### config.mk
export PLATFORM = ihp-sg13g2
export DESIGN_NAME = pal_registered_flat
export DESIGN_NICKNAME = d
export VERILOG_FILES = /design/src/rtl/pal_pkg.sv /design/src/rtl/pal_if.sv /design/src/rtl/pal_cfg_loader.sv /design/src/rtl/pal_registered.sv /design/src/flat_wrapper.sv
export SDC_FILE = /design/constraint.sdc
export NUM_CORES = 1
export LEC_CHECK = 0
export BUFFER_PORTS_ARGS = -buffer_cell sg13g2_buf_4
export CORE_ASPECT_RATIO = 1.4
export CORE_UTILIZATION = 38
export CTS_CLUSTER_DIAMETER = 120
export DETAILED_ROUTE_END_ITERATION = 10
export SLEW_MARGIN = 20
export SYNTH_ARGS = -nofsm -noshare
export SYNTH_HDL_FRONTEND = slang
export SYNTH_SLANG_ARGS = --single-unit
### constraint.sdc
create_clock -name clk -period 1.8 [get_ports clk]
set_input_delay 0.18 -clock clk [delete_from_list [all_inputs] [get_ports clk]]
set_output_delay 0.18 -clock clk [all_outputs]
set_load 0.05 [all_outputs]
### src/rtl/pal_pkg.sv
// Shared definitions for the registered PAL: FSM state encoding, image
// length and field-offset helpers for the configuration image.
package pal_pkg;

  // Loader FSM encoding, kept as plain constants for legacy compatibility.
  typedef logic [1:0] pal_state_t;
  localparam pal_state_t ST_UNCFG  = 2'd0;
  localparam pal_state_t ST_LOAD   = 2'd1;
  localparam pal_state_t ST_ACTIVE = 2'd2;
  localparam pal_state_t ST_RELOAD = 2'd3;

  // Offsets of the two macrocell control bits inside each 2-bit MC field.
  localparam int MC_REG_OFS = 0;
  localparam int MC_INV_OFS = 1;

  // Total image length: AND plane, OR plane, then macrocell controls.
  function automatic int sr_len(input int n, input int m, input int p);
    return 2 * (n + m) * p + p * m + 2 * m;
  endfunction

  // AND-plane crosspoint for product term p_idx and column col.
  // Even columns are the true source, odd columns its complement.
  function automatic int and_idx(input int p_idx, input int col, input int p);
    return p_idx + col * p;
  endfunction

  // OR-plane crosspoint connecting product term p_idx to sum m_idx.
  function automatic int or_idx(input int p_idx, input int m_idx,
                                input int n, input int m, input int p);
    return 2 * (n + m) * p + p_idx + m_idx * p;
  endfunction

  // Base of the 2-bit macrocell field for output m_idx.
  function automatic int mc_idx(input int m_idx, input int n, input int m,
                                input int p);
    return 2 * (n + m) * p + p * m + 2 * m_idx;
  endfunction

endpackage

### src/rtl/pal_if.sv
// Bus bundle of the registered PAL: serial configuration port, array
// inputs and macrocell outputs plus loader status.
interface pal_if #(
  parameter int N = 8,
  parameter int M = 8
);

  logic         cfg_en;
  logic         cfg_in;
  logic [N-1:0] input_vars;
  logic [M-1:0] output_vals;
  logic         cfg_done;
  logic         cfg_valid;

  // Driver side (system / testbench).
  modport master (
    output cfg_en, cfg_in, input_vars,
    input  output_vals, cfg_done, cfg_valid
  );

  // PAL side.
  modport slave (
    input  cfg_en, cfg_in, input_vars,
    output output_vals, cfg_done, cfg_valid
  );

endinterface

### src/rtl/pal_cfg_loader.sv
// Serial configuration loader: shadow shift chain, bit counter, load FSM
// and the commit strobe that swaps a complete image into the array.
module pal_cfg_loader
  import pal_pkg::*;
#(
  parameter int SR_LEN = 336
) (
  input  logic              clk,
  input  logic              rst,
  input  logic              cfg_en,
  input  logic              cfg_in,
  output logic              commit,
  output logic [SR_LEN-1:0] image,
  output logic              running,
  output logic              cfg_done,
  output logic              cfg_valid
);

  localparam int CW = $clog2(SR_LEN);
  localparam logic [CW-1:0] CNT_LAST = CW'(SR_LEN - 1);

  pal_state_t          state;
  logic [CW-1:0]       cnt;
  // The final bit goes straight from cfg_in into the active register on the
  // commit edge, so only SR_LEN-1 bits of the shadow chain are ever stored.
  logic [SR_LEN-2:0]   sh;
  logic                loading;

  assign loading = (state == ST_LOAD) || (state == ST_RELOAD);
  assign commit  = loading && cfg_en && (cnt == CNT_LAST);
  assign image   = {sh, cfg_in};
  assign running = (state == ST_ACTIVE) || (state == ST_RELOAD);

  // Shift chain, bit counter, FSM and status flags.
  // NOTE: all state here is updated with <= so every register samples the
  // pre-edge values of its neighbours, independent of statement order.
  always_ff @(posedge clk) begin
    if (rst) begin
      state     <= ST_UNCFG;
      cnt       <= '0;
      sh        <= '0;
      cfg_done  <= 1'b0;
      cfg_valid <= 1'b0;
    end else begin
      cfg_done <= commit;
      if (cfg_en) begin
        sh <= image[SR_LEN-2:0];
      end
      case (state)
        ST_UNCFG: begin
          if (cfg_en) begin
            state <= ST_LOAD;
            cnt   <= CW'(1);
          end
        end
        ST_ACTIVE: begin
          if (cfg_en) begin
            state <= ST_RELOAD;
            cnt   <= CW'(1);
          end
        end
        ST_LOAD, ST_RELOAD: begin
          if (!cfg_en) begin
            // Abort: partial image discarded, fall back to previous mode.
            state <= (state == ST_LOAD) ? ST_UNCFG : ST_ACTIVE;
            cnt   <= '0;
          end else if (cnt == CNT_LAST) begin
            state     <= ST_ACTIVE;
            cnt       <= '0;
            cfg_valid <= 1'b1;
          end else begin
            cnt <= cnt + CW'(1);
          end
        end
        default: begin
          state <= ST_UNCFG;
          cnt   <= '0;
        end
      endcase
    end
  end

endmodule

### src/rtl/pal_registered.sv
// Registered PAL: programmable AND/OR array with per-output macrocells,
// registered feedback into the AND plane and a double-buffered loader.
module pal_registered
  import pal_pkg::*;
#(
  parameter int N = 8,
  parameter int M = 8,
  parameter int P = 8
) (
  input logic clk,
  input logic rst,
  pal_if.slave bus
);

  localparam int SR_LEN = sr_len(N, M, P);
  localparam int NS     = N + M;

  logic [SR_LEN-1:0]           act;
  logic [SR_LEN-1:0]           image;
  logic                        commit;
  logic                        running;
  logic                        cfg_done;
  logic                        cfg_valid;
  logic [M-1:0]                q;
  logic [NS-1:0]               src;
  logic [2*NS-1:0]             cols;
  logic [P-1:0][2*NS-1:0]      and_conn;
  logic [M-1:0][P-1:0]         or_conn;
  logic [P-1:0]                terms;
  logic [M-1:0]                sums;
  logic [M-1:0]                mc_reg;
  logic [M-1:0]                mc_inv;
  logic [M-1:0]                out_vals;

  pal_cfg_loader #(
    .SR_LEN (SR_LEN)
  ) u_loader (
    .clk       (clk),
    .rst       (rst),
    .cfg_en    (bus.cfg_en),
    .cfg_in    (bus.cfg_in),
    .commit    (commit),
    .image     (image),
    .running   (running),
    .cfg_done  (cfg_done),
    .cfg_valid (cfg_valid)
  );

  assign bus.cfg_done  = cfg_done;
  assign bus.cfg_valid = cfg_valid;

  // Feedback always comes from the flops, so the array has no comb loops.
  assign src = {q, bus.input_vars};

  for (genvar s = 0; s < NS; s++) begin : g_cols
    assign cols[2*s]   = src[s];
    assign cols[2*s+1] = ~src[s];
  end

  // Product terms: AND of connected columns; a blank term stays 0.
  for (genvar p = 0; p < P; p++) begin : g_and
    for (genvar c = 0; c < 2 * NS; c++) begin : g_col
      assign and_conn[p][c] = act[and_idx(p, c, P)];
    end
    assign terms[p] = (|and_conn[p]) & (&(~and_conn[p] | cols));
  end

  // Sums: OR of connected product terms, plus macrocell control bits.
  for (genvar m = 0; m < M; m++) begin : g_or
    for (genvar p = 0; p < P; p++) begin : g_term
      assign or_conn[m][p] = act[or_idx(p, m, N, M, P)];
    end
    assign sums[m]   = |(or_conn[m] & terms);
    assign mc_reg[m] = act[mc_idx(m, N, M, P) + MC_REG_OFS];
    assign mc_inv[m] = act[mc_idx(m, N, M, P) + MC_INV_OFS];
  end

  // Active image register: swapped atomically on the commit edge.
  // NOTE: the image is a plain flop bank, not a RAM, so resetting it is cheap
  // and guarantees the array is blank until the first image commits.
  always_ff @(posedge clk) begin
    if (rst) begin
      act <= '0;
    end else if (commit) begin
      act <= image;
    end
  end

  // Macrocell flops: track the sums while configured, cleared on commit.
  always_ff @(posedge clk) begin
    if (rst) begin
      q <= '0;
    end else if (commit) begin
      q <= '0;
    end else if (running) begin
      q <= sums;
    end
  end

  // Output select and polarity; forced low until an image is active.
  // NOTE: out_vals gets a default before any branch so no latch is inferred.
  always_comb begin
    out_vals = '0;
    if (running) begin
      out_vals = ((mc_reg & q) | (~mc_reg & sums)) ^ mc_inv;
    end
  end

  assign bus.output_vals = out_vals;

endmodule

### src/flat_wrapper.sv
// flat-port wrapper written by rule: the top's interface ports become plain ports
module pal_registered_flat import pal_pkg::*;
#(
  parameter int N = 8,
  parameter int M = 8,
  parameter int P = 8
)
  (clk, rst, bus_cfg_en, bus_cfg_in, bus_input_vars, bus_output_vals, bus_cfg_done, bus_cfg_valid);
  pal_if #(.N(N), .M(M)) bus_i ();
  input logic clk;
  input logic rst;
  input wire logic [$bits(bus_i.cfg_en)-1:0] bus_cfg_en;
  input wire logic [$bits(bus_i.cfg_in)-1:0] bus_cfg_in;
  input wire logic [$bits(bus_i.input_vars)-1:0] bus_input_vars;
  output wire logic [$bits(bus_i.output_vals)-1:0] bus_output_vals;
  output wire logic [$bits(bus_i.cfg_done)-1:0] bus_cfg_done;
  output wire logic [$bits(bus_i.cfg_valid)-1:0] bus_cfg_valid;
  assign bus_i.cfg_en = bus_cfg_en;
  assign bus_i.cfg_in = bus_cfg_in;
  assign bus_i.input_vars = bus_input_vars;
  assign bus_output_vals = bus_i.output_vals;
  assign bus_cfg_done = bus_i.cfg_done;
  assign bus_cfg_valid = bus_i.cfg_valid;
  pal_registered #(.N(N), .M(M), .P(P)) u_core (.clk(clk), .rst(rst), .bus(bus_i));
endmodule
==> results.py, run 1 <==
metrics = {
    "outcome": {
        "outcome": "finished with violations",
        "violations": "max-fanout violations, negative setup slack",
    },
    "detailed_routing": {
        "wl_metal4_um": 8360,
        "drt_first_iter_violations": 1883,
        "drc": 0,
        "vias": 26177,
        "drtAntennaViolNets": 0,
        "wl_per_cell_um": 28.6,
        "wl_um": 129000,
        "drt-metal2-wl_um": 72800,
        "wl_metal3_um": 47800,
        "via_per_inst": 5.80,
        "first_pass_iters": 5,
    },
    "grt": {
        "grt_antenna_before_repair": 0,
        "grt_overflow_total": 0,
        "grt_max_degree": 17,
        "grt_usage": 0.0904,
        "grt_pass1_vias": 25586,
        "grt_pass1_wl_um": 190000,
    },
    "critical_path": {
        "slowest_delay_ns": 0.30,
        "path_max_fanout": 8,
        "r2r_cells": 12,
        "r2r_end": "u_core.q[2]",
        "startpoint_type": "register",
        "r2r_setup_slack_ns": -0.05,
        "r2r_start": "u_core.q[2]",
        "crit_type": "register to primary output",
        "endpoint_kind": "primary output",
        "cp_slowest_cell": "and4_2",
        "worstPathArrival_ns": 2.19,
        "crit_required_ns": 1.62,
        "crit_chain": "buf_8 -> buf_1 -> mux2_1 -> nor4_1 -> and4_2 -> buf_1 -> a22oi_1 -> nand4_1 -> buf_4 -> mux2_1 -> nand3_1 -> buf_4",
    },
    "yosys": {
        "syn_inst": 3186,
        "yosys_warnings": 1,
        "synth_compound_area_frac": 0.134,
        "yosysTopAreaCellShare": 0.580,
        "synth.yosys.seq_area_share": 0.580,
        "synth_comb_area_leader": "compound AO/OA/AOI/OAI gates",
        "yosysUniqueCellTypes": 31,
        "yosysMostFrequentCell": "dfrbpq_1",
        "synth_xor_area_frac": 0.00149,
        "netlist_area_mm2": 0.0584,
        "netlist_top_cells_count": "dfrbpq_1, inv_1, a21oi_1",
        "synth_ff_type": "dfrbpq_1",
        "synth_top_cell_by_area": "dfrbpq_1",
        "netlist_top_cells_area": "dfrbpq_1, a22oi_1, a21oi_1, nand2b_1, nand2_1",
        "muxShareOfSynthArea": 0.0416,
        "avgSynthCellArea_um2": 18.3,
        "yosys.area_share.simple": 0.133,
        "synth-seq-cells": 692,
    },
    "sta": {
        "timing.hold.ws_ns": 0.303,
        "slew_headroom": 0.868,
        "drv_fanout": 1,
        "period_share": 1.32,
        "tightest_slew_ns": 0.330,
        "fmax_ghz": 0.422,
        "rsz0062_at_grt": "true",
        "final_hold_viol_count": 0,
        "post-route-min-period_ns": 2.37,
        "setup_ws_ns": -0.568,
        "slew_violations": 0,
        "fin_skew_ns": 0.0179,
        "setup_viol": 11,
        "setup_tns_ns": -4.33,
    },
    "finish": {
        "syn_to_final_growth_pct": 23.8,
        "seqCellArea_mm2": 0.0339,
        "n_fill_cell": 8818,
        "drive_above_1_share": 0.0875,
        "nNetsFinal": 4519,
        "fin_cells": 4515,
        "diodes": 0,
        "multiInputGateArea_mm2": 0.0186,
        "stdcell_area_mm2": 0.0723,
    },
    "pwr": {
        "vdd_ir_drop_max_mv": 47.1,
        "leakagePower_uw": 5.41,
        "cellPowerDensity_mw_per_mm2": 490,
    },
    "cts": {
        "numCtsBuffers": 104,
        "cts-root-buf": "buf_16",
        "clkTransAtPathRegs_ns": 0.03,
        "clock-sinks": 692,
        "clk_latency_ns": 0.35,
        "cts_tree": "built",
        "clockBufferDepth": 3,
        "cts_htree_levels": 4,
    },
    "floorplanning": {
        "well_tap_count": 0,
        "core_area_mm2": 0.153,
        "die_h_um": 499,
        "placementRows": 122,
        "boundaryPins": 22,
        "start_util": 0.383,
        "fp.dieArea_mm2": 0.183,
        "die_x_um": 366,
    },
    "placed_design": {
        "port_buffers": 21,
        "place_ws_ns": -0.454,
        "hpwl_um": 102000,
        "gp_congestion": 0.562,
        "dp.cells": 4383,
        "placed_area_mm2": 0.0664,
    },
    "job": {
        "drv_cap": 0,
    },
    "hold_path": {
        "holdCritStartpoint": "u_core.u_loader.sh[114]",
        "hp-class": "register to register",
        "whs_endpoint": "u_core.act[115]",
        "min_path_cells": 2,
    },
}
routing by layer:
metal	GRT usage	up-vias	share of wire
Metal1	-	13329	-
Metal2	0.243	11999	0.56
Metal3	0.122	844	0.37
Metal4	0.00788	5	0.065
Metal5	0	-	0.00029
metrics by stage:
step                      total power [uW]  utilization
after floorplan                      21600            -
after global placement               21800        0.436
after detailed placement             21800        0.436
after CTS                            35500        0.473
after global routing                 36100        0.474
final                                35400        0.474
cells by family after synthesis:
kind of cell           count (synthesis)
flip-flops                           692
multiplexers                         134
other                                  1
buffers and inverters                673
AND/OR/NAND/NOR                      891
AO/OA/AOI/OAI                        789
XOR/XNOR                               6
layout by cell type (no fill, tap or decap), types with 29 or more instances in the layout:
cell type  count
buf_4         53
inv_1        421
buf_1        558
nand2_1      357
nor4_1        68
a21oi_1      395
nand2b_1     337
buf_8         65
nor4_2        29
buf_16       116
a22oi_1      375
mux2_1       129
tiehi        692
dfrbpq_1     686
buf_2         92
power breakdown:
group	total [uW]	internal [uW]	switching (uW)
combinational	800	291	509
sequential	20800	20800	3.96
clock	13800	9110	4680
critical path, delay by kind of cell (launching register included):
kind	cells	cell delay, ns
AO/OA/AOI/OAI	1	0.09
buffers and inverters	5	0.52
flip-flops	1	0.19
multiplexers	2	0.35
AND/OR/NAND/NOR	4	0.68
sequential cells by signal, indices dropped and copies added, names as in the netlist:
register                   count
u_core.act                   336
u_core.u_loader.state          2
u_core.u_loader.cfg_done       1
u_core.u_loader.cfg_valid      1
u_core.q                       8
u_core.u_loader.sh           335
u_core.u_loader.cnt            9
timing repair:
action,in CTS,in global routing
cloned,0,0
setup buffers,10,11
gates resized for setup,57,23
hold buffers,3,0
pin swaps,28,22
endpoints found under the setup margin,16,15
hold endpoints to repair,4,0
layout make-up:
type	count	area share
timing repair buffer	774	0.102
multi-input combinational	1820	0.257
sequential	692	0.469
tie	692	0.0694
inverter	423	0.0323
clock buffer	113	0.0709
clock inverter	1	0.000150
worst max-delay path by stage:
stage                            startpoint                 end  slack [ns]  cells past startpoint
after floorplan           bus_input_vars[5]  bus_output_vals[1]        0.06                      9
after global placement    bus_input_vars[5]  bus_output_vals[1]       -0.48                     11
after detailed placement  bus_input_vars[5]  bus_output_vals[1]       -0.45                     11
after CTS                       u_core.q[7]  bus_output_vals[3]       -0.56                     12
after global routing            u_core.q[7]  bus_output_vals[3]       -0.67                     11
final                           u_core.q[2]  bus_output_vals[4]       -0.57                     12
(Power assumes the default switching activity.)
==> run 2, diff against run 1 <==
SETUP_SLACK_MARGIN = 0.5   (was default)
==> results.py, run 2 (synthesis gave the netlist of run 1 again) <==
metrics = {
    "outcome": {
        "outcome": "finished with violations",
        "violations": "max-fanout violations, negative setup slack",
    },
    "critical_path": {
        "r2r_setup_slack_ns": -0.01,
        "r2r_cells": 10,
        "crit_type": "register to primary output",
        "path_max_fanout": 6,
        "startpoint_type": "register",
        "r2r_start": "u_core.q[2]",
        "r2r_end": "u_core.q[5]",
        "endpoint_kind": "primary output",
        "crit_start": "u_core.q[2]",
        "crit_required_ns": 1.62,
        "worstPathArrival_ns": 2.21,
        "critPathCapture": "bus_output_vals[7]",
    },
    "sta": {
        "slew_violations": 0,
        "setup_tns_ns": -4.37,
        "rsz0062_at_grt": "true",
        "tightest_slew_ns": 0.364,
        "setup_ws_ns": -0.590,
        "timing.hold.ws_ns": 0.102,
        "final_hold_viol_count": 0,
        "fmax_ghz": 0.418,
        "setup_viol": 11,
        "period_share": 1.33,
        "drv_fanout": 1,
        "slew_headroom": 0.855,
        "post-route-min-period_ns": 2.39,
        "fin_skew_ns": 0.0174,
    },
    "placed_design": {
        "hpwl_um": 102000,
        "dp.cells": 4270,
        "gp_congestion": 0.502,
        "port_buffers": 21,
        "placed_area_mm2": 0.0658,
    },
    "pwr": {
        "cellPowerDensity_mw_per_mm2": 462,
        "leakagePower_uw": 5.31,
        "vdd_ir_drop_max_mv": 7.54,
    },
    "grt": {
        "grt_pass1_vias": 25489,
        "grt_overflow_total": 0,
        "grt_max_degree": 17,
        "grt_usage": 0.0928,
        "grt_pass1_wl_um": 194000,
        "grt_antenna_before_repair": 0,
    },
    "detailed_routing": {
        "via_per_inst": 5.95,
        "first_pass_iters": 5,
        "drt_first_iter_violations": 2017,
        "vias": 26593,
        "wl_um": 134000,
        "drc": 0,
        "wl_metal4_um": 10700,
        "drt-metal2-wl_um": 75100,
        "wl_metal3_um": 48500,
        "wl_per_cell_um": 30.1,
        "drtAntennaViolNets": 0,
    },
    "finish": {
        "largest_reg_flops": 336,
        "fin_cells": 4466,
        "syn_to_final_growth_pct": 32.6,
        "layout_common_cells": "tiehi, dfrbpq_1, inv_1, buf_1, a21oi_1",
        "drive_above_1_share": 0.114,
        "final_common_cell": "tiehi",
        "n_fill_cell": 8216,
        "nNetsFinal": 4470,
        "diodes": 0,
        "reg_top3": "u_core.act x336, u_core.u_loader.sh x335, u_core.u_loader.cnt x9",
        "stdcell_area_mm2": 0.0775,
        "regMostFlops": "u_core.act",
    },
    "floorplanning": {
        "die_x_um": 366,
        "start_util": 0.383,
        "fp.dieArea_mm2": 0.183,
        "placementRows": 122,
        "well_tap_count": 0,
        "boundaryPins": 22,
        "die_h_um": 499,
        "core_area_mm2": 0.153,
    },
    "cts": {
        "clk_latency_ns": 0.36,
        "cts-root-buf": "buf_16",
        "clock-sinks": 692,
        "numCtsBuffers": 104,
        "clkTransAtPathRegs_ns": 0.03,
        "cts_htree_levels": 4,
        "clockBufferDepth": 3,
        "cts_tree": "built",
    },
    "hold_path": {
        "hp-class": "input pin to register",
    },
    "job": {
        "drv_cap": 0,
    },
}
-- run 2: changes by cell type in the layout (fill, tap and decap cells not counted), sizes merged --
cell	delta
buf	-48
dlygate4sd3	-1
-- run 2: worst min path at each step --
| stage | slack (ns) | end | startpoint | cells past startpoint |
|---|---|---|---|---|
| 6_report | 0.10 | u_core.u_loader.sh[305] | bus_cfg_en | 3 |
| 5_1_grt | 0.04 | u_core.u_loader.sh[305] | bus_cfg_en | 3 |
| 4_1_cts | 0.04 | u_core.u_loader.sh[305] | bus_cfg_en | 3 |
| 3_5_place_dp | 0.30 | u_core.act[335] | u_core.u_loader.sh[334] | 2 |
| 3_3_place_gp | 0.29 | u_core.act[335] | u_core.u_loader.sh[334] | 2 |
| 2_1_floorplan | 0.28 | u_core.act[335] | u_core.u_loader.sh[334] | 2 |
-- run 2: critical path, stage by stage (launching register included) --
cell      delay [ns]
dfrbpq_2        0.25
mux2_2          0.25
nor4_2          0.25
and4_2          0.31
buf_8           0.11
buf_1           0.07
a22oi_1         0.06
nand4_1         0.06
buf_4           0.12
mux2_1          0.11
nand3b_1        0.14
buf_8           0.13
-- run 2: metal layers --
metal,part of all wire,GRT usage,vias up
Metal3,0.36,0.122,1097
Metal1,-,-,13255
Metal5,0.00022,0,-
Metal2,0.56,0.253,12229
Metal4,0.080,0.00831,12
-- run 2: timing repair --
| item | in CTS | in global routing |
|---|---|---|
| endpoints found under the hold margin | 2 | 0 |
| hold buffers | 2 | 0 |
| endpoints found under the setup margin | 355 | 356 |
| setup buffers | 51 | 29 |
| resized for setup | 368 | 116 |
| pin swaps | 159 | 68 |
-- run 2: stage by stage --
step	worst slack, ns	utilization	total power (uW)
3_3_place_gp	-0.563	0.431	21800
4_1_cts	-0.652	0.497	35800
3_5_place_dp	-0.522	0.431	21800
2_1_floorplan	0.121	-	21600
6_report	-0.590	0.508	35800
5_1_grt	-0.767	0.508	36500
-- run 2: final cells by class --
class,count,area [um^2],area share
clock buffer,113,5130,0.0662
clock inverter,1,10.9,0.000141
inverter,423,2340,0.0302
multi-input combinational,1820,18700,0.241
sequential,692,33900,0.438
tie,692,5020,0.0648
timing repair buffer,725,12400,0.160
-- run 2: report_power, final --
part | internal (uW) | switching (uW)
Combinational | 600 | 582
Sequential | 20800 | 2.71
Clock | 9110 | 4680
Total | 30600 | 5270
==> run 3, diff against run 2 <==
CORE_ASPECT_RATIO = default   (was 1.4)
==> results.py, run 3 (synthesis gave the netlist of run 1 again) <==
metrics = {
    "finish": {
        "regMostFlops": "u_core.act",
        "layout_common_cells": "tiehi, dfrbpq_1, buf_1, inv_1, a21oi_1",
        "nNetsFinal": 4513,
        "largest_reg_flops": 336,
        "diodes": 0,
        "drive_above_1_share": 0.119,
        "syn_to_final_growth_pct": 32.8,
        "reg_top3": "u_core.act x336, u_core.u_loader.sh x335, u_core.u_loader.cnt x9",
        "stdcell_area_mm2": 0.0776,
        "fin_cells": 4509,
        "final_common_cell": "tiehi",
    },
    "job": {
        "drv_cap": 0,
    },
    "floorplanning": {
        "die_h_um": 427,
        "start_util": 0.383,
        "placementRows": 103,
        "die_x_um": 427,
        "well_tap_count": 0,
        "core_area_mm2": 0.152,
        "fp.dieArea_mm2": 0.182,
        "boundaryPins": 22,
    },
    "grt": {
        "grt_pass1_wl_um": 195000,
        "grt_overflow_total": 0,
        "grt_max_degree": 17,
        "grt_pass1_vias": 25902,
        "grt_antenna_before_repair": 0,
        "grt_usage": 0.0923,
    },
    "sta": {
        "setup_ws_ns": -0.594,
        "period_share": 1.33,
        "slew_violations": 0,
        "setup_viol": 10,
        "tightest_slew_ns": 0.361,
        "post-route-min-period_ns": 2.39,
        "fmax_ghz": 0.418,
        "setup_tns_ns": -4.09,
        "slew_headroom": 0.856,
        "drv_fanout": 1,
        "final_hold_viol_count": 0,
        "fin_skew_ns": 0.00964,
        "rsz0062_at_grt": "true",
    },
    "pwr": {
        "power_uw": 35700,
        "cellPowerDensity_mw_per_mm2": 460,
        "vdd_ir_drop_max_mv": 14.6,
        "leakagePower_uw": 5.32,
    },
    "cts": {
        "cts-root-buf": "buf_16",
        "clkTransAtPathRegs_ns": 0.03,
        "cts_htree_levels": 4,
        "cts_tree": "built",
        "clk_latency_ns": 0.35,
        "numCtsBuffers": 104,
        "clockBufferDepth": 3,
        "clock-sinks": 692,
    },
    "detailed_routing": {
        "wl_per_cell_um": 29.7,
        "drc": 0,
        "drt_first_iter_violations": 1916,
        "vias": 26243,
        "via_per_inst": 5.82,
        "drtAntennaViolNets": 0,
        "wl_um": 134000,
        "first_pass_iters": 5,
    },
    "placed_design": {
        "dp.cells": 4294,
        "placed_area_mm2": 0.0657,
        "port_buffers": 21,
        "gp_congestion": 0.551,
        "hpwl_um": 101000,
    },
    "critical_path": {
        "worstPathArrival_ns": 2.21,
        "endpoint_kind": "primary output",
        "path_common_cell": "buf_4",
        "r2r_cells": 12,
        "cp_slowest_cell": "and4_2",
        "path_max_fanout": 8,
        "crit_type": "register to primary output",
        "slowest_delay_ns": 0.24,
        "crit_required_ns": 1.62,
        "crit_chain": "nor4_2 -> buf_2 -> and4_2 -> buf_8 -> a21oi_1 -> a22oi_1 -> nand4_1 -> buf_4 -> mux2_1 -> nand3_1 -> buf_4",
        "startpoint_type": "register",
    },
    "hold_path": {
        "hp-class": "input pin to register",
        "min_path_cells": 3,
    },
    "outcome": {
        "outcome": "finished with violations",
        "violations": "max-fanout violations, negative setup slack",
    },
}
==> run 3: cell types whose count changed in the layout (fill, tap and decap cells not counted), moves of 3 or more <==
cell,previous run,this run
buf_16,261,247
buf_2,71,75
nor4_2,39,56
mux2_2,2,5
nor4_1,58,41
buf_8,68,77
and4_1,19,15
dfrbpq_2,8,13
mux2_1,132,129
buf_1,402,447
and4_2,6,10
dfrbpq_1,684,679
==> run 3: worst paths after layout <==
| check | startpoint | to | slack, ns |
|---|---|---|---|
| setup / recovery | u_core.act[234] | bus_output_vals[6] | -0.59 |
| hold / removal | rst | u_core.u_loader.state[0] | 0.14 |
| setup reg to reg | u_core.q[1] | u_core.q[0] | -0.04 |
| hold reg to reg | u_core.u_loader.sh[334] | u_core.act[335] | 0.30 |
==> run 3: critical path, delay by kind of cell (launching register included) <==
family	cells	cell delay, ns
compound gates	2	0.17
buf+inv	4	0.55
flops	1	0.20
mux	1	0.13
simple gates	4	0.81
==> run 3: per-stage QoR <==
| step | hold WS [ns] | setup slack (ns) | util |
|---|---|---|---|
| CTS | 0.00560 | -0.629 | 0.497 |
| finish | 0.144 | -0.594 | 0.509 |
| global route | 0.0563 | -0.783 | 0.509 |
| detailed placement | 0.294 | -0.387 | 0.431 |
| global placement | 0.293 | -0.383 | 0.431 |
| floorplan | 0.279 | 0.121 | - |
==> run 3: cell type report <==
type / count / area [um^2]
Clock buffer: 113 / 5130
Clock inverter: 1 / 10.9
Fill cell: 8148 / 74900
Inverter: 423 / 2330
Multi-Input combinational cell: 1820 / 18900
Sequential cell: 692 / 33900
Tie cell: 692 / 5020
Timing Repair Buffer: 768 / 12300
==> run 3: routing by layer <==
metal / routed length [um] / GRT usage
Metal2: 67100 / 0.222
Metal5: 710 / 0.000298
Metal4: 6860 / 0.00169
Metal3: 59300 / 0.151
==> run 3: report_power, final <==
part | switching (uW) | internal (uW)
combinational | 557 | 485
clock | 4670 | 9110
sequential | 2.64 | 20800
total | 5230 | 30400
==> run 3: timing repair <==
item                                    4_1_cts  5_1_grt
hold endpoints to repair                      4        1
endpoints found under the setup margin      353      356
resized for setup                           419      132
hold buffers                                  2        1
pin swaps                                   108       92
setup buffers                                54       44
